--- config.mk ---
export PLATFORM = ihp-sg13g2
export DESIGN_NAME = dmem_arbiter
export DESIGN_NICKNAME = d
export VERILOG_FILES = /design/src/rtl/dmem_arbiter.sv
export SDC_FILE = /design/constraint.sdc
export NUM_CORES = 1
export LEC_CHECK = 0
export BUFFER_PORTS_ARGS = -buffer_cell sg13g2_buf_2
export CAP_MARGIN = 20
export CORE_UTILIZATION = 28
export CTS_CLUSTER_SIZE = 6
export DETAILED_ROUTE_END_ITERATION = 12
export GPL_TIMING_DRIVEN = 0
export PLACE_DENSITY = 0.64
export SYNTH_ARGS = -nofsm -noshare
export SYNTH_HDL_FRONTEND = slang
export SYNTH_SLANG_ARGS = --single-unit
--- constraint.sdc ---
create_clock -name clk -period 2.45 [get_ports clk]
set_input_delay 0.245 -clock clk [delete_from_list [all_inputs] [get_ports clk]]
set_output_delay 0.245 -clock clk [all_outputs]
set_load 0.01 [all_outputs]
--- src/rtl/dmem_arbiter.sv ---
// Two-port (A: CPU, B: DMA/debug) data-memory arbiter; IDLE -> ACCESS -> RESP per transaction.
// Define DMEM_ARB_FIXED_PRIO_EN to make port A always win a tie instead of round-robin.
module dmem_arbiter #(
  parameter int unsigned AW = 8,
  parameter int unsigned DW = 8
) (
  input  logic          clk,
  input  logic          rst_n,
  input  logic          a_req,
  input  logic          a_we,
  input  logic [AW-1:0] a_addr,
  input  logic [DW-1:0] a_wdata,
  output logic          a_ack,
  output logic [DW-1:0] a_rdata,
  input  logic          b_req,
  input  logic          b_we,
  input  logic [AW-1:0] b_addr,
  input  logic [DW-1:0] b_wdata,
  output logic          b_ack,
  output logic [DW-1:0] b_rdata,
  output logic [AW-1:0] mem_addr,
  output logic [DW-1:0] mem_wdata,
  output logic          mem_w_en,
  output logic          mem_en,
  input  logic [DW-1:0] mem_rdata
);

  typedef enum logic [1:0] {IDLE, ACCESS, RESP} state_t;

  state_t        r_state, w_state_nxt;
  logic          r_gnt_b, w_gnt_b_nxt;
  logic          w_pick_b;
  logic [AW-1:0] r_mem_addr, w_mem_addr_nxt;
  logic [DW-1:0] r_mem_wdata, w_mem_wdata_nxt;
  logic          r_mem_w_en, w_mem_w_en_nxt;
  logic          r_mem_en, w_mem_en_nxt;
  logic          r_a_ack, w_a_ack_nxt;
  logic          r_b_ack, w_b_ack_nxt;
  logic [DW-1:0] r_a_rdata, w_a_rdata_nxt;
  logic [DW-1:0] r_b_rdata, w_b_rdata_nxt;

`ifdef DMEM_ARB_FIXED_PRIO_EN
  assign w_pick_b = b_req & ~a_req;
`else
  logic r_last_b, w_last_b_nxt;

  // On a tie, B wins only if A was granted last
  assign w_pick_b = b_req & (~a_req | ~r_last_b);
`endif

  // Next-state and next-output logic; every register holds by default
  always_comb begin
    w_state_nxt     = r_state;
    w_gnt_b_nxt     = r_gnt_b;
    w_mem_addr_nxt  = r_mem_addr;
    w_mem_wdata_nxt = r_mem_wdata;
    w_mem_w_en_nxt  = r_mem_w_en;
    w_mem_en_nxt    = r_mem_en;
    w_a_ack_nxt     = 1'b0;
    w_b_ack_nxt     = 1'b0;
    w_a_rdata_nxt   = r_a_rdata;
    w_b_rdata_nxt   = r_b_rdata;
`ifndef DMEM_ARB_FIXED_PRIO_EN
    w_last_b_nxt    = r_last_b;
`endif
    case (r_state)
      IDLE: begin
        if (a_req || b_req) begin
          w_state_nxt     = ACCESS;
          w_gnt_b_nxt     = w_pick_b;
          w_mem_addr_nxt  = w_pick_b ? b_addr  : a_addr;
          w_mem_wdata_nxt = w_pick_b ? b_wdata : a_wdata;
          w_mem_w_en_nxt  = w_pick_b ? b_we    : a_we;
          w_mem_en_nxt    = 1'b1;
`ifndef DMEM_ARB_FIXED_PRIO_EN
          w_last_b_nxt    = w_pick_b;
`endif
        end
      end
      ACCESS: begin
        w_state_nxt    = RESP;
        w_mem_en_nxt   = 1'b0;
        w_mem_w_en_nxt = 1'b0;
        w_a_ack_nxt    = ~r_gnt_b;
        w_b_ack_nxt    = r_gnt_b;
        if (!r_mem_w_en) begin
          if (r_gnt_b) w_b_rdata_nxt = mem_rdata;
          else         w_a_rdata_nxt = mem_rdata;
        end
      end
      RESP: begin
        w_state_nxt = IDLE;
      end
      default: begin
        w_state_nxt = IDLE;
      end
    endcase
  end

  // State and registered outputs; reset aborts any access in flight
  always_ff @(posedge clk or negedge rst_n) begin
    if (!rst_n) begin
      r_state     <= IDLE;
      r_gnt_b     <= 1'b0;
      r_mem_addr  <= '0;
      r_mem_wdata <= '0;
      r_mem_w_en  <= 1'b0;
      r_mem_en    <= 1'b0;
      r_a_ack     <= 1'b0;
      r_b_ack     <= 1'b0;
      r_a_rdata   <= '0;
      r_b_rdata   <= '0;
`ifndef DMEM_ARB_FIXED_PRIO_EN
      r_last_b    <= 1'b1;
`endif
    end else begin
      r_state     <= w_state_nxt;
      r_gnt_b     <= w_gnt_b_nxt;
      r_mem_addr  <= w_mem_addr_nxt;
      r_mem_wdata <= w_mem_wdata_nxt;
      r_mem_w_en  <= w_mem_w_en_nxt;
      r_mem_en    <= w_mem_en_nxt;
      r_a_ack     <= w_a_ack_nxt;
      r_b_ack     <= w_b_ack_nxt;
      r_a_rdata   <= w_a_rdata_nxt;
      r_b_rdata   <= w_b_rdata_nxt;
`ifndef DMEM_ARB_FIXED_PRIO_EN
      r_last_b    <= w_last_b_nxt;
`endif
    end
  end

  assign mem_addr  = r_mem_addr;
  assign mem_wdata = r_mem_wdata;
  assign mem_w_en  = r_mem_w_en;
  assign mem_en    = r_mem_en;
  assign a_ack     = r_a_ack;
  assign b_ack     = r_b_ack;
  assign a_rdata   = r_a_rdata;
  assign b_rdata   = r_b_rdata;

endmodule

==> flow_summary.html, run 1 <==
<table>
<tr><th>Metric</th><th>Value</th></tr>
<tr><th colspan="2">STA</th></tr>
<tr><td>Setup TNS</td><td>0 ns</td></tr>
<tr><td>Fin Hold WS</td><td>0.2099 ns</td></tr>
<tr><td>Shortest clock period the worst path allows after layout</td><td>1.256 ns</td></tr>
<tr><td>Count of pins over their slew limit</td><td>0</td></tr>
<tr><td>Timing-limited maximum frequency</td><td>796.4 MHz</td></tr>
<tr><td>Transition time at the pin with the least slew margin</td><td>0.4228 ns</td></tr>
<tr><td>Number of failing hold endpoints at the final stage</td><td>0</td></tr>
<tr><td>Ratio of final minimum period to clock period</td><td>0.5125</td></tr>
<tr><td>Final setup viols</td><td>0</td></tr>
<tr><td>Worst-case headroom to the max-slew limit</td><td>0.8314</td></tr>
<tr><td>Pins over their fanout limit</td><td>0</td></tr>
<tr><td>Setup Skew</td><td>0.005020 ns</td></tr>
<tr><td>Unrepaired setup endpoints after global routing</td><td>false</td></tr>
<tr><th colspan="2">Logic synthesis</th></tr>
<tr><td>Cell with the most instances after synthesis</td><td>dfrbpq_1</td></tr>
<tr><td>Most area-consuming cells after synthesis</td><td>dfrbpq_1 65%, mux2_1 9.6%, a22oi_1 6.1%</td></tr>
<tr><td>Synth Cell Area</td><td>3010 sq um</td></tr>
<tr><td>Top FF cell, synth</td><td>dfrbpq_1</td></tr>
<tr><td>Yosys warning total</td><td>1</td></tr>
<tr><td>Share of the synthesized area in the top cell type</td><td>0.6511</td></tr>
<tr><td>Avg Inst Size Synth</td><td>22.13 sq um</td></tr>
<tr><td>Sequential fraction of the synthesis area</td><td>0.6511</td></tr>
<tr><td>Synth area leader</td><td>dfrbpq_1</td></tr>
<tr><td>Synth cell types</td><td>20</td></tr>
<tr><td>Top cells by count, synth</td><td>40 x dfrbpq_1, 20 x inv_1, 18 x o21ai_1, 17 x a22oi_1, 16 x mux2_1</td></tr>
<tr><td>Net count of the mapped netlist</td><td>182</td></tr>
<tr><td>Number of instances in the synthesized netlist</td><td>136</td></tr>
<tr><td>Register bit total from synthesis</td><td>40</td></tr>
<tr><th colspan="2">Critical path</th></tr>
<tr><td>Arr. time, crit path</td><td>1.35 ns</td></tr>
<tr><td>Kind of capture point of the worst setup path</td><td>flip-flop</td></tr>
<tr><td>Required time reported for the critical path endpoint</td><td>2.54 ns</td></tr>
<tr><td>Maximum fanout along the worst path</td><td>8</td></tr>
<tr><td>Startpoint type of the worst setup path</td><td>flip-flop</td></tr>
<tr><td>Worst Setup Path Type</td><td>flip-flop to flip-flop</td></tr>
<tr><th colspan="2">Power</th></tr>
<tr><td>Net switching power of the design</td><td>0.0005772 W</td></tr>
<tr><td>Internal cell power</td><td>0.001849 W</td></tr>
<tr><td>Share of total power consumed by net switching</td><td>0.2378</td></tr>
<tr><td>P_leak</td><td>435.8 nW</td></tr>
<tr><td>Max IR drop VDD</td><td>0.003630 V</td></tr>
<tr><td>Logic pwr share</td><td>0.299</td></tr>
<tr><td>Part of the total power dissipated in the clock network</td><td>0.115</td></tr>
<tr><td>Part of the total power dissipated in sequential elements</td><td>0.586</td></tr>
<tr><td>Cell area power density</td><td>614.6 nW/um^2</td></tr>
<tr><th colspan="2">Route</th></tr>
<tr><td>Routed Wire Length</td><td>6.610 mm</td></tr>
<tr><td>First-pass DRT Iterations</td><td>4</td></tr>
<tr><td>Average detailed-routed wire length per instance</td><td>28.01 um</td></tr>
<tr><td>Vias</td><td>1,279</td></tr>
<tr><td>DRC marker count from the first detailed-route iteration</td><td>74</td></tr>
<tr><td>Via density</td><td>5.419</td></tr>
<tr><td>Final antenna-violating net count</td><td>0</td></tr>
<tr><td>DRC errors left</td><td>0</td></tr>
<tr><th colspan="2">Clock network</th></tr>
<tr><td>Hold-fix buffers at CTS</td><td>0</td></tr>
<tr><td>Number of H-tree levels</td><td>3</td></tr>
<tr><td>Sink Count</td><td>40</td></tr>
<tr><td>CTS Root Buffer Type</td><td>buf_4</td></tr>
<tr><td>Setup bufs post-CTS</td><td>0</td></tr>
<tr><td>Number of buffers on the longest clock path</td><td>2</td></tr>
<tr><td>Cts bufs inserted</td><td>9</td></tr>
<tr><td>Insertion delay of the later-clocked pin in the worst-skew pair</td><td>0.23 ns</td></tr>
<tr><td>Post-CTS Resized</td><td>0</td></tr>
<tr><td>Clock Pin Slew Worst Setup and Hold Paths</td><td>0.04 ns</td></tr>
<tr><td>TritonCTS clock tree</td><td>done</td></tr>
<tr><th colspan="2">Floorplanning</th></tr>
<tr><td>Number of top-level pins</td><td>82</td></tr>
<tr><td>Rows</td><td>27</td></tr>
<tr><td>Tap Cells</td><td>0</td></tr>
<tr><td>Die footprint</td><td>19,230 sq um</td></tr>
<tr><td>Die W</td><td>138.7 um</td></tr>
<tr><td>Placeable core region</td><td>10,530 sq um</td></tr>
<tr><td>Initial core utilization</td><td>0.2858</td></tr>
<tr><td>Vertical die dimension</td><td>138.7 um</td></tr>
<tr><th colspan="2">Min path</th></tr>
<tr><td>Worst min path class</td><td>primary input to flip-flop</td></tr>
<tr><th colspan="2">Final layout</th></tr>
<tr><td>Multi-input combinational cell area</td><td>834.6 sq um</td></tr>
<tr><td>Ratio of cells with drive above 1 in the final layout</td><td>0.4237</td></tr>
<tr><td>Antenna Diode Count</td><td>0</td></tr>
<tr><td>NumNets Final</td><td>284</td></tr>
<tr><td>Fillcell total</td><td>654</td></tr>
<tr><td>FF+latch area</td><td>1960 sq um</td></tr>
<tr><td>P&amp;R area growth vs syn</td><td>31.16%</td></tr>
<tr><th colspan="2">GRT</th></tr>
<tr><td>Total routing usage reported by global routing</td><td>0.04975</td></tr>
<tr><td>First-pass GRT wire length</td><td>10.04 mm</td></tr>
<tr><td>Number of global-route vias before repair</td><td>1,456</td></tr>
<tr><td>Number of antenna violations at the first check in global routing</td><td>0</td></tr>
<tr><td>Pin count of the biggest net entering global routing</td><td>9</td></tr>
<tr><td>Global-route congestion overflow total</td><td>0</td></tr>
<tr><th colspan="2">Outcome</th></tr>
<tr><td>Outcome</td><td>finished clean</td></tr>
<tr><th colspan="2">Flow run</th></tr>
<tr><td>Maximum capacitance violations</td><td>0</td></tr>
<tr><th colspan="2">Place</th></tr>
<tr><td>Final weighted congestion in routability-driven placement</td><td>0.5145</td></tr>
<tr><td>HPWL after DPL</td><td>5.245 mm</td></tr>
<tr><td>PortBufs</td><td>81</td></tr>
</table>
==> power groups by stage <==
stage               Combinational (W)  Sequential [W]  Clock (W)
detailed placement           0.000745         0.00144          0
floorplan                    0.000353         0.00148          0
CTS                          0.000741         0.00143   0.000293
finish                       0.000725         0.00142   0.000279
global route                 0.000803         0.00146   0.000320
global placement             0.000724         0.00143          0
==> cells in the final DEF (no fill, tap or decap) <==
| master | Yosys | routed |
|---|---|---|
| or4_1 | 1 | 1 |
| inv_1 | 20 | 20 |
| nand2_1 | 1 | 1 |
| nor2b_1 | 3 | 3 |
| buf_4 | 3 | 12 |
| nor2_1 | 1 | 1 |
| o21ai_1 | 18 | 18 |
| a21oi_1 | 1 | 1 |
| nor3_1 | 2 | 2 |
| buf_8 | 2 | 2 |
| and2_1 | 3 | 3 |
| nor2b_2 | 2 | 2 |
| inv_2 | 1 | 1 |
| dfrbpq_1 | 40 | 40 |
| nor4_2 | 1 | 1 |
| a21o_1 | 2 | 2 |
| buf_2 | 1 | 82 |
| mux2_1 | 16 | 16 |
| and3_1 | 1 | 1 |
| buf_1 | 0 | 10 |
| a22oi_1 | 17 | 17 |
==> layout make-up <==
cell class              count  area share
inverters                  21     0.02941
multi-input cells          69      0.2114
clock buffers               9     0.03309
plain buffers               6     0.02528
repair buffers             91      0.2045
flip-flops and latches     40      0.4963
==> layer usage <==
metal	global-route usage	up-vias	routed length, um
Metal1	-	705	-
Metal2	0.1276	572	3745
Metal3	0.07758	2	2860
Metal4	0	0	5
Metal5	0	-	0
==> kinds of logic (layout without fill, tap and decap cells) <==
family,Yosys count,count (layout),synth area share
simple gates,15,15,0.05366
mux,16,16,0.09646
buf+inv,27,127,0.07175
compound gates,38,38,0.1270
flops,40,40,0.6511
==> flip-flops by register name, indices dropped and copies added, names as in the netlist <==
name and count:
r_last_b 1, b_rdata 8, b_ack 1, mem_w_en 1, mem_en 1, a_ack 1, mem_wdata 8, mem_addr 8
r_state 2, a_rdata 8, r_gnt_b 1
==> through the flow <==
step                  util  area, sq um  std cells  power, W  worst slack, ns
floorplan                -         3010        136  0.001832            1.491
global placement    0.3556         3745        217  0.002158            1.249
detailed placement  0.3624         3818        227  0.002181            1.038
CTS                 0.3748         3948        236  0.002463            1.196
global route        0.3748         3948        236  0.002578            1.103
finish              0.3748         3948        236  0.002427            1.194
==> worst paths after layout <==
path / from / slack [ns] / end / cells after the start
setup reg to reg: r_state[1] / 1.19 / mem_addr[3] / 5
setup / recovery: r_state[1] / 1.19 / mem_addr[3] / 5
max in group asynchronous: rst_n / 1.79 / b_rdata[5] / 3
hold / removal: mem_rdata[2] / 0.21 / a_rdata[2] / 2
min in group asynchronous: rst_n / 0.33 / r_last_b / 2
hold reg to reg: r_gnt_b / 0.28 / a_ack / 1
==> critical path: stages (launching register included) <==
cell and delay [ns]:
dfrbpq_1 0.21, nor4_2 0.39, buf_8 0.18, buf_1 0.17, a22oi_1 0.11, o21ai_1 0.05
Power figures use the tool's default switching activity.
==> run 2: changes to the inputs <==
ABC_AREA = 1   (was unset)
PLACE_DENSITY = 0.63   (was 0.64)
clock period = 1.2 ns   (was 2.45 ns; I/O delays follow)
==> run 2 against run 1 <==
  * Hold slack worse by 0.13 ns
  * Clock power increased by 110%
  * Non-clock buffer count increased by 13
  * Clock skew rose by 0.0013 ns
  * Final area rose by 8.0%
==> flow_summary.html, run 2 <==
<table>
<tr><th>Metric</th><th>Value</th></tr>
<tr><th colspan="2">Outcome</th></tr>
<tr><td>Outcome</td><td>finished clean (unchanged)</td></tr>
<tr><th colspan="2">Clock network</th></tr>
<tr><td>CTS Root Buffer Type</td><td>buf_4 (unchanged)</td></tr>
<tr><td>Insertion delay of the later-clocked pin in the worst-skew pair</td><td>0.23 ns (about the same)</td></tr>
<tr><td>Sink Count</td><td>40 (unchanged)</td></tr>
<tr><td>Hold-fix buffers at CTS</td><td>0 (unchanged)</td></tr>
<tr><td>Number of buffers on the longest clock path</td><td>2 (unchanged)</td></tr>
<tr><td>Clock Pin Slew Worst Setup and Hold Paths</td><td>0.05 ns (was 0.04 ns)</td></tr>
<tr><td>Setup bufs post-CTS</td><td>0 (unchanged)</td></tr>
<tr><td>Cts bufs inserted</td><td>9 (unchanged)</td></tr>
<tr><td>TritonCTS clock tree</td><td>done (unchanged)</td></tr>
<tr><td>Number of H-tree levels</td><td>3 (unchanged)</td></tr>
<tr><th colspan="2">Floorplanning</th></tr>
<tr><td>Number of top-level pins</td><td>82 (unchanged)</td></tr>
<tr><td>Initial core utilization</td><td>0.2867 (was 0.2858)</td></tr>
<tr><td>Die W</td><td>142.7 um (was 138.7 um)</td></tr>
<tr><td>Placeable core region</td><td>11,330 sq um (was 10,530 sq um)</td></tr>
<tr><td>Die footprint</td><td>20,360 sq um (was 19,230 sq um)</td></tr>
<tr><td>Rows</td><td>28 (was 27)</td></tr>
<tr><td>Vertical die dimension</td><td>142.7 um (was 138.7 um)</td></tr>
<tr><td>Tap Cells</td><td>0 (unchanged)</td></tr>
<tr><th colspan="2">STA</th></tr>
<tr><td>Shortest clock period the worst path allows after layout</td><td>1.103 ns (was 1.256 ns)</td></tr>
<tr><td>Ratio of final minimum period to clock period</td><td>0.9194 (was 0.5125)</td></tr>
<tr><td>Pins over their fanout limit</td><td>0 (unchanged)</td></tr>
<tr><td>Transition time at the pin with the least slew margin</td><td>0.2352 ns (was 0.4228 ns)</td></tr>
<tr><td>Final setup viols</td><td>0 (unchanged)</td></tr>
<tr><td>Setup TNS</td><td>0 ns (unchanged)</td></tr>
<tr><td>Unrepaired setup endpoints after global routing</td><td>false (unchanged)</td></tr>
<tr><td>Setup Skew</td><td>0.006332 ns (was 0.005020 ns)</td></tr>
<tr><td>Count of pins over their slew limit</td><td>0 (unchanged)</td></tr>
<tr><td>Worst-case headroom to the max-slew limit</td><td>0.9062 (was 0.8314)</td></tr>
<tr><td>Number of failing hold endpoints at the final stage</td><td>0 (unchanged)</td></tr>
<tr><td>Fin Hold WS</td><td>0.07590 ns (was 0.2099 ns)</td></tr>
<tr><td>Timing-limited maximum frequency</td><td>906.4 MHz (was 796.4 MHz)</td></tr>
<tr><th colspan="2">Final layout</th></tr>
<tr><td>Most frequent cells in the layout</td><td>87 x buf_2, 40 x dfrbpq_1, 36 x nand2_1 (was 82 x buf_2, 40 x dfrbpq_1, 20 x inv_1)</td></tr>
<tr><td>Fillcell total</td><td>751 (was 654)</td></tr>
<tr><td>Most frequent standard cell in the layout excluding fill and tap cells</td><td>buf_2 (unchanged)</td></tr>
<tr><td>Number of standard cells in the layout, taps in and fillers out</td><td>293 (was 236)</td></tr>
<tr><td>NumNets Final</td><td>341 (was 284)</td></tr>
<tr><td>Design Area, Final</td><td>4264 sq um (was 3948 sq um)</td></tr>
<tr><td>Ratio of cells with drive above 1 in the final layout</td><td>0.3891 (was 0.4237)</td></tr>
<tr><td>Core occupancy in the finished layout</td><td>0.3764 (was 0.3748)</td></tr>
<tr><td>Antenna Diode Count</td><td>0 (unchanged)</td></tr>
<tr><td>P&amp;R area growth vs syn</td><td>31.28% (was 31.16%)</td></tr>
<tr><th colspan="2">Critical path</th></tr>
<tr><td>Required time reported for the critical path endpoint</td><td>1.31 ns (was 2.54 ns)</td></tr>
<tr><td>Startpoint type of the worst setup path</td><td>flip-flop (unchanged)</td></tr>
<tr><td>Kind of capture point of the worst setup path</td><td>flip-flop (unchanged)</td></tr>
<tr><td>Maximum fanout along the worst path</td><td>8 (unchanged)</td></tr>
<tr><td>Worst Setup Path Type</td><td>flip-flop to flip-flop (unchanged)</td></tr>
<tr><td>Arr. time, crit path</td><td>1.21 ns (was 1.35 ns)</td></tr>
<tr><th colspan="2">Place</th></tr>
<tr><td>Final weighted congestion in routability-driven placement</td><td>0.5197 (was 0.5145)</td></tr>
<tr><td>HPWL after DPL</td><td>6.724 mm (was 5.245 mm)</td></tr>
<tr><td>PortBufs</td><td>80 (was 81)</td></tr>
<tr><td>Number of cells after detailed placement</td><td>284 (was 227)</td></tr>
<tr><td>Instance area at placement</td><td>4119 sq um (was 3818 sq um)</td></tr>
<tr><th colspan="2">Logic synthesis</th></tr>
<tr><td>Register bit total from synthesis</td><td>40 (unchanged)</td></tr>
<tr><td>Net count of the mapped netlist</td><td>230 (was 182)</td></tr>
<tr><td>Synth cell types</td><td>18 (was 20)</td></tr>
<tr><td>Share of the synthesized area in the top cell type</td><td>0.6034 (was 0.6511)</td></tr>
<tr><td>Yosys warning total</td><td>1 (unchanged)</td></tr>
<tr><td>Top FF cell, synth</td><td>dfrbpq_1 (unchanged)</td></tr>
<tr><td>Simple-gate share of the synthesized area</td><td>0.2704 (was 0.05366)</td></tr>
<tr><td>Top cells by count, synth</td><td>40 x dfrbpq_1, 36 x nand2_1, 34 x nand3_1, 19 x o21ai_1, 16 x nand4_1 (was 40 x dfrbpq_1, 20 x inv_1, 18 x o21ai_1, 17 x a22oi_1, 16 x mux2_1)</td></tr>
<tr><td>Cell with the most instances after synthesis</td><td>dfrbpq_1 (unchanged)</td></tr>
<tr><td>Combinational family with the most area after synthesis</td><td>simple AND/OR/NAND/NOR gates (was compound AO/OA/AOI/OAI gates)</td></tr>
<tr><td>Number of instances in the synthesized netlist</td><td>184 (was 136)</td></tr>
<tr><td>Synth Cell Area</td><td>3248 sq um (was 3010 sq um)</td></tr>
<tr><td>Avg Inst Size Synth</td><td>17.65 sq um (was 22.13 sq um)</td></tr>
<tr><td>XOR/XNOR Fraction of Synth Area</td><td>0 (unchanged)</td></tr>
<tr><td>Most area-consuming cells after synthesis</td><td>dfrbpq_1 60%, nand3_1 9.5%, nand2_1 8.0% (was dfrbpq_1 65%, mux2_1 9.6%, a22oi_1 6.1%)</td></tr>
<tr><td>Sequential fraction of the synthesis area</td><td>0.6034 (was 0.6511)</td></tr>
<tr><td>Synthesized-area fraction occupied by ao, oa, aoi and oai cells</td><td>0.05587 (was 0.1270)</td></tr>
<tr><td>Synth area leader</td><td>dfrbpq_1 (unchanged)</td></tr>
<tr><td>Proportion of synthesized area in mux cells</td><td>0 (was 0.09646)</td></tr>
<tr><th colspan="2">GRT</th></tr>
<tr><td>First-pass GRT wire length</td><td>12.35 mm (was 10.04 mm)</td></tr>
<tr><td>Number of global-route vias before repair</td><td>1,766 (was 1,456)</td></tr>
<tr><td>Number of antenna violations at the first check in global routing</td><td>0 (unchanged)</td></tr>
<tr><td>Total routing usage reported by global routing</td><td>0.05781 (was 0.04975)</td></tr>
<tr><td>Pin count of the biggest net entering global routing</td><td>9 (unchanged)</td></tr>
<tr><td>Global-route congestion overflow total</td><td>0 (unchanged)</td></tr>
<tr><th colspan="2">Route</th></tr>
<tr><td>Via density</td><td>5.451 (was 5.419)</td></tr>
<tr><td>First-pass DRT Iterations</td><td>4 (unchanged)</td></tr>
<tr><td>Vias</td><td>1,597 (was 1,279)</td></tr>
<tr><td>Metal4 wire len</td><td>22 um (was 5 um)</td></tr>
<tr><td>DRC marker count from the first detailed-route iteration</td><td>77 (was 74)</td></tr>
<tr><td>Routed Wire Length</td><td>8.382 mm (was 6.610 mm)</td></tr>
<tr><td>Average detailed-routed wire length per instance</td><td>28.61 um (was 28.01 um)</td></tr>
<tr><td>Sum of routed wire segments on Metal2</td><td>4.937 mm (was 3.745 mm)</td></tr>
<tr><td>DRC errors left</td><td>0 (unchanged)</td></tr>
<tr><td>Wire length on Metal3</td><td>3.421 mm (was 2.860 mm)</td></tr>
<tr><td>Final antenna-violating net count</td><td>0 (unchanged)</td></tr>
<tr><th colspan="2">Power</th></tr>
<tr><td>Max IR drop VDD</td><td>0.02061 V (was 0.003630 V)</td></tr>
<tr><td>P_leak</td><td>459.1 nW (was 435.8 nW)</td></tr>
<tr><td>Cell area power density</td><td>1198 nW/um^2 (was 614.6 nW/um^2)</td></tr>
<tr><th colspan="2">Flow run</th></tr>
<tr><td>Maximum capacitance violations</td><td>0 (unchanged)</td></tr>
<tr><th colspan="2">Min path</th></tr>
<tr><td>Worst min path class</td><td>primary input to flip-flop (unchanged)</td></tr>
</table>
-- run 2: worst paths after layout --
path                                end  cells after the start  slack [ns]       start
setup reg to reg            mem_addr[4]                      5         0.1  r_state[1]
max in group asynchronous  mem_wdata[1]                      3        0.57       rst_n
hold / removal              mem_addr[2]                      3        0.08   a_addr[2]
setup / recovery            mem_addr[4]                      5         0.1  r_state[1]
hold reg to reg              b_rdata[6]                      2        0.29  b_rdata[6]
min in group asynchronous   mem_addr[6]                      2        0.33       rst_n
-- run 2: cells by family (layout without fill, tap and decap cells) --
group           after synthesis  after routing
flops                        40             40
buf+inv                      26            135
simple gates                 98             98
compound gates               20             20
-- run 2: report_power, final --
group          internal (W)  total (W)  switching (W)
sequential          0.00269    0.00289       0.000199
combinational      0.000716    0.00164       0.000929
clock              0.000275   0.000573       0.000298
total               0.00368    0.00511        0.00143
-- run 2: repair_timing --
item | in CTS | in global routing
gates resized for setup | 3 | 3
gates cloned | 0 | 0
setup endpoints to repair | 8 | 10
pin swaps | 0 | 1
-- run 2: area by class of cell --
cell class	instances	area [sq um]	share of cell area
Sequential cell	40	1960	0.4596
Multi-Input combinational cell	118	1060	0.2485
Timing Repair Buffer	100	885.4	0.2077
Buffer	10	132.5	0.03106
Clock buffer	9	130.6	0.03064
Inverter	16	96.16	0.02255
-- run 2: per-stage QoR --
step	setup slack, ns	total power [W]
floorplan	0.4333	0.003724
global placement	0.2823	0.004467
detailed placement	-0.1364	0.004576
CTS	0.02391	0.005156
global route	0.001471	0.005435
finish	0.09671	0.005109
-- run 2: worst max-delay path, stage by stage (launching register included) --
cell and delay [ns]:
dfrbpq_1 0.24, nor2_2 0.18, buf_2 0.14, buf_1 0.20
nand4_1 0.16, nand3_1 0.07
-- run 2: metal layers --
metal | global-route usage | share of wire
Metal5 | 0 | 0
Metal4 | 0 | 0.0026
Metal3 | 0.08330 | 0.41
Metal2 | 0.1563 | 0.59
==> run 3: changes to the inputs <==
CORE_ASPECT_RATIO = 0.6   (was unset)
CORE_MARGIN = 25   (was unset)
==> run 3 against run 2 <==
  * Combinational power is essentially flat
  * Power rose by 0.11%
  * Via count increased by 1.1%
  * Critical path depth grew 4
  * Clock skew shrank 0.0022 ns
  * Global-route usage shrank 0.86 points
  * Sequential power is essentially flat
==> flow_summary.html, run 3 (synthesis gave the netlist of run 2 again) <==
<table>
<tr><th>Metric</th><th>Value</th></tr>
<tr><th colspan="2">Critical path</th></tr>
<tr><td>Maximum fanout along the worst path</td><td>8 (unchanged)</td></tr>
<tr><td>Sum of buffers and inverters on the critical path</td><td>5 (was 2)</td></tr>
<tr><td>Highest-delay cell along the critical path</td><td>dfrbpq_1 (unchanged)</td></tr>
<tr><td>Cells on worst reg2reg path</td><td>9 (was 5)</td></tr>
<tr><td>Worst Setup Path Type</td><td>flip-flop to flip-flop (unchanged)</td></tr>
<tr><td>Kind of capture point of the worst setup path</td><td>flip-flop (unchanged)</td></tr>
<tr><td>Arr. time, crit path</td><td>1.19 ns (was 1.21 ns)</td></tr>
<tr><td>Worst reg2reg path startpoint</td><td>r_state[0] (was r_state[1])</td></tr>
<tr><td>Startpoint type of the worst setup path</td><td>flip-flop (unchanged)</td></tr>
<tr><td>Largest stage delay on the critical path</td><td>0.19 ns (was 0.24 ns)</td></tr>
<tr><td>Cell-by-cell trace of the critical path</td><td>inv_2 -&gt; nand2_1 -&gt; nor2_2 -&gt; inv_4 -&gt; buf_2 -&gt; buf_4 -&gt; buf_2 -&gt; nand2_1 -&gt; nand3_1 (was nor2_2 -&gt; buf_2 -&gt; buf_1 -&gt; nand4_1 -&gt; nand3_1)</td></tr>
<tr><td>Dominant delay contributor by cell family on the critical path</td><td>buffers and inverters (was simple AND/OR/NAND/NOR gates)</td></tr>
<tr><td>R2R Path End</td><td>mem_addr[5] (was mem_addr[4])</td></tr>
<tr><td>Required time reported for the critical path endpoint</td><td>1.31 ns (about the same)</td></tr>
<tr><td>Slack of the worst reg-to-reg path</td><td>0.12 ns (was 0.1 ns)</td></tr>
<tr><th colspan="2">Place</th></tr>
<tr><td>Final weighted congestion in routability-driven placement</td><td>0.5459 (was 0.5197)</td></tr>
<tr><td>HPWL after DPL</td><td>7.388 mm (was 6.724 mm)</td></tr>
<tr><td>Post-placement worst setup slack</td><td>-0.1550 ns (was -0.1364 ns)</td></tr>
<tr><td>Number of cells after detailed placement</td><td>283 (was 284)</td></tr>
<tr><td>Instance area at placement</td><td>4111 sq um (was 4119 sq um)</td></tr>
<tr><td>PortBufs</td><td>80 (unchanged)</td></tr>
<tr><th colspan="2">Route</th></tr>
<tr><td>Via density</td><td>5.527 (was 5.451)</td></tr>
<tr><td>Wire length on Metal3</td><td>4.702 mm (was 3.421 mm)</td></tr>
<tr><td>Sum of routed wire segments on Metal2</td><td>4.234 mm (was 4.937 mm)</td></tr>
<tr><td>DRC errors left</td><td>0 (unchanged)</td></tr>
<tr><td>DRC marker count from the first detailed-route iteration</td><td>86 (was 77)</td></tr>
<tr><td>Vias</td><td>1,614 (was 1,597)</td></tr>
<tr><td>Metal4 wire len</td><td>24 um (was 22 um)</td></tr>
<tr><td>First-pass DRT Iterations</td><td>4 (unchanged)</td></tr>
<tr><td>Final antenna-violating net count</td><td>0 (unchanged)</td></tr>
<tr><td>Routed Wire Length</td><td>8.961 mm (was 8.382 mm)</td></tr>
<tr><td>Average detailed-routed wire length per instance</td><td>30.69 um (was 28.61 um)</td></tr>
<tr><th colspan="2">Power</th></tr>
<tr><td>P_leak</td><td>439.7 nW (was 459.1 nW)</td></tr>
<tr><td>Max IR drop VDD</td><td>0.01283 V (was 0.02061 V)</td></tr>
<tr><td>Cell area power density</td><td>1201 nW/um^2 (was 1198 nW/um^2)</td></tr>
<tr><th colspan="2">GRT</th></tr>
<tr><td>Total routing usage reported by global routing</td><td>0.04916 (was 0.05781)</td></tr>
<tr><td>First-pass GRT wire length</td><td>13.33 mm (was 12.35 mm)</td></tr>
<tr><td>Global-route congestion overflow total</td><td>0 (unchanged)</td></tr>
<tr><td>Pin count of the biggest net entering global routing</td><td>9 (unchanged)</td></tr>
<tr><td>Number of antenna violations at the first check in global routing</td><td>0 (unchanged)</td></tr>
<tr><td>Number of global-route vias before repair</td><td>1,859 (was 1,766)</td></tr>
<tr><th colspan="2">Floorplanning</th></tr>
<tr><td>Initial core utilization</td><td>0.2960 (was 0.2867)</td></tr>
<tr><td>Vertical die dimension</td><td>133.4 um (was 142.7 um)</td></tr>
<tr><td>Placeable core region</td><td>10,970 sq um (was 11,330 sq um)</td></tr>
<tr><td>Die W</td><td>189.0 um (was 142.7 um)</td></tr>
<tr><td>Rows</td><td>21 (was 28)</td></tr>
<tr><td>Number of top-level pins</td><td>82 (unchanged)</td></tr>
<tr><td>Die footprint</td><td>25,220 sq um (was 20,360 sq um)</td></tr>
<tr><td>Tap Cells</td><td>0 (unchanged)</td></tr>
<tr><th colspan="2">Clock network</th></tr>
<tr><td>Insertion delay of the later-clocked pin in the worst-skew pair</td><td>0.23 ns (about the same)</td></tr>
<tr><td>TritonCTS clock tree</td><td>done (unchanged)</td></tr>
<tr><td>Setup bufs post-CTS</td><td>0 (unchanged)</td></tr>
<tr><td>Hold-fix buffers at CTS</td><td>0 (unchanged)</td></tr>
<tr><td>Clock Pin Slew Worst Setup and Hold Paths</td><td>0.04 ns (was 0.05 ns)</td></tr>
<tr><td>Sink Count</td><td>40 (unchanged)</td></tr>
<tr><td>Number of H-tree levels</td><td>3 (unchanged)</td></tr>
<tr><td>Cts bufs inserted</td><td>9 (unchanged)</td></tr>
<tr><td>CTS Root Buffer Type</td><td>buf_4 (unchanged)</td></tr>
<tr><td>Number of buffers on the longest clock path</td><td>2 (unchanged)</td></tr>
<tr><th colspan="2">STA</th></tr>
<tr><td>Ratio of final minimum period to clock period</td><td>0.9040 (was 0.9194)</td></tr>
<tr><td>Number of failing hold endpoints at the final stage</td><td>0 (unchanged)</td></tr>
<tr><td>Setup Skew</td><td>0.004120 ns (was 0.006332 ns)</td></tr>
<tr><td>Pins over their fanout limit</td><td>0 (unchanged)</td></tr>
<tr><td>Setup TNS</td><td>0 ns (unchanged)</td></tr>
<tr><td>Shortest clock period the worst path allows after layout</td><td>1.085 ns (was 1.103 ns)</td></tr>
<tr><td>Timing-limited maximum frequency</td><td>921.9 MHz (was 906.4 MHz)</td></tr>
<tr><td>Unrepaired setup endpoints after global routing</td><td>false (unchanged)</td></tr>
<tr><td>Worst-case headroom to the max-slew limit</td><td>0.8994 (was 0.9062)</td></tr>
<tr><td>Fin Hold WS</td><td>0.07286 ns (was 0.07590 ns)</td></tr>
<tr><td>Count of pins over their slew limit</td><td>0 (unchanged)</td></tr>
<tr><td>Final setup viols</td><td>0 (unchanged)</td></tr>
<tr><td>Transition time at the pin with the least slew margin</td><td>0.2522 ns (was 0.2352 ns)</td></tr>
<tr><td>Final critical-path setup slack</td><td>0.1152 ns (was 0.09671 ns)</td></tr>
<tr><th colspan="2">Final layout</th></tr>
<tr><td>Number of standard cells in the layout, taps in and fillers out</td><td>292 (was 293)</td></tr>
<tr><td>NumNets Final</td><td>340 (was 341)</td></tr>
<tr><td>Most frequent cells in the layout</td><td>87 x buf_2, 39 x dfrbpq_1, 36 x nand2_1 (was 87 x buf_2, 40 x dfrbpq_1, 36 x nand2_1)</td></tr>
<tr><td>Design Area, Final</td><td>4258 sq um (was 4264 sq um)</td></tr>
<tr><td>FF+latch area</td><td>1961 sq um (was 1960 sq um)</td></tr>
<tr><td>Fillcell total</td><td>718 (was 751)</td></tr>
<tr><td>Ratio of cells with drive above 1 in the final layout</td><td>0.3938 (was 0.3891)</td></tr>
<tr><td>Most frequent standard cell in the layout excluding fill and tap cells</td><td>buf_2 (unchanged)</td></tr>
<tr><td>P&amp;R area growth vs syn</td><td>31.12% (was 31.28%)</td></tr>
<tr><td>Antenna Diode Count</td><td>0 (unchanged)</td></tr>
<tr><td>Multi-input combinational cell area</td><td>1060 sq um (unchanged)</td></tr>
<tr><th colspan="2">Min path</th></tr>
<tr><td>Worst min path class</td><td>primary input to flip-flop (unchanged)</td></tr>
<tr><td>Origin of the worst min-delay path</td><td>a_addr[2] (unchanged)</td></tr>
<tr><td>Number of cells on the worst hold path</td><td>3 (unchanged)</td></tr>
<tr><td>Endpoint with the worst hold slack</td><td>mem_addr[2] (unchanged)</td></tr>
<tr><th colspan="2">Outcome</th></tr>
<tr><td>Outcome</td><td>finished clean (unchanged)</td></tr>
<tr><th colspan="2">Flow run</th></tr>
<tr><td>Maximum capacitance violations</td><td>0 (unchanged)</td></tr>
</table>
## run 3: cell types whose count changed in the layout (fill, tap and decap cells not counted)
cell,delta
buf_1,-1
dfrbpq_1,-1
dfrbpq_2,+1
## run 3: worst register-to-register path: stages (launching register included)
cell and delay (ns):
dfrbpq_1 0.19, inv_2 0.06, nand2_1 0.07, nor2_2 0.10
inv_4 0.04, buf_2 0.13, buf_4 0.11, buf_2 0.13
nand2_1 0.05, nand3_1 0.09
## run 3: worst max path at each step
stage,start,endpoint,cells after the start
after global placement,r_state[1],mem_wdata[6],4
after global routing,r_state[0],b_rdata[7],6
final,r_state[0],mem_addr[5],9
after floorplan,r_state[1],mem_addr[1],7
after detailed placement,b_req,mem_addr[4],10
after CTS,r_state[1],mem_addr[4],9
## run 3: power by group
part | internal (W) | switching [W]
logic | 0.000715 | 0.000929
registers | 0.00269 | 0.000201
clock network | 0.000275 | 0.000299
total | 0.00368 | 0.00143
## run 3: repair_timing
action,CTS,global route
setup endpoints to repair,9,9
resized for setup,3,4
pin swaps,0,0
cloned,0,0
## run 3: layout make-up
class	count	area share
plain buffers	10	0.03110
repair buffers	99	0.2062
multi-input cells	118	0.2488
inverters	16	0.02258
flip-flops and latches	40	0.4606
clock buffers	9	0.03068
## run 3: per-layer routing
metal	vias to the layer above	global-route usage	share of wire
Metal1	876	-	-
Metal4	0	0	0.0027
Metal5	-	0	0
Metal3	14	0.09345	0.52
Metal2	724	0.1039	0.47
## run 3: through the flow
step	total power, W	utilization
2_1_floorplan	0.003724	-
3_3_place_gp	0.004491	0.3621
3_5_place_dp	0.004599	0.3747
4_1_cts	0.005184	0.3871
5_1_grt	0.005455	0.3881
6_report	0.005114	0.3881
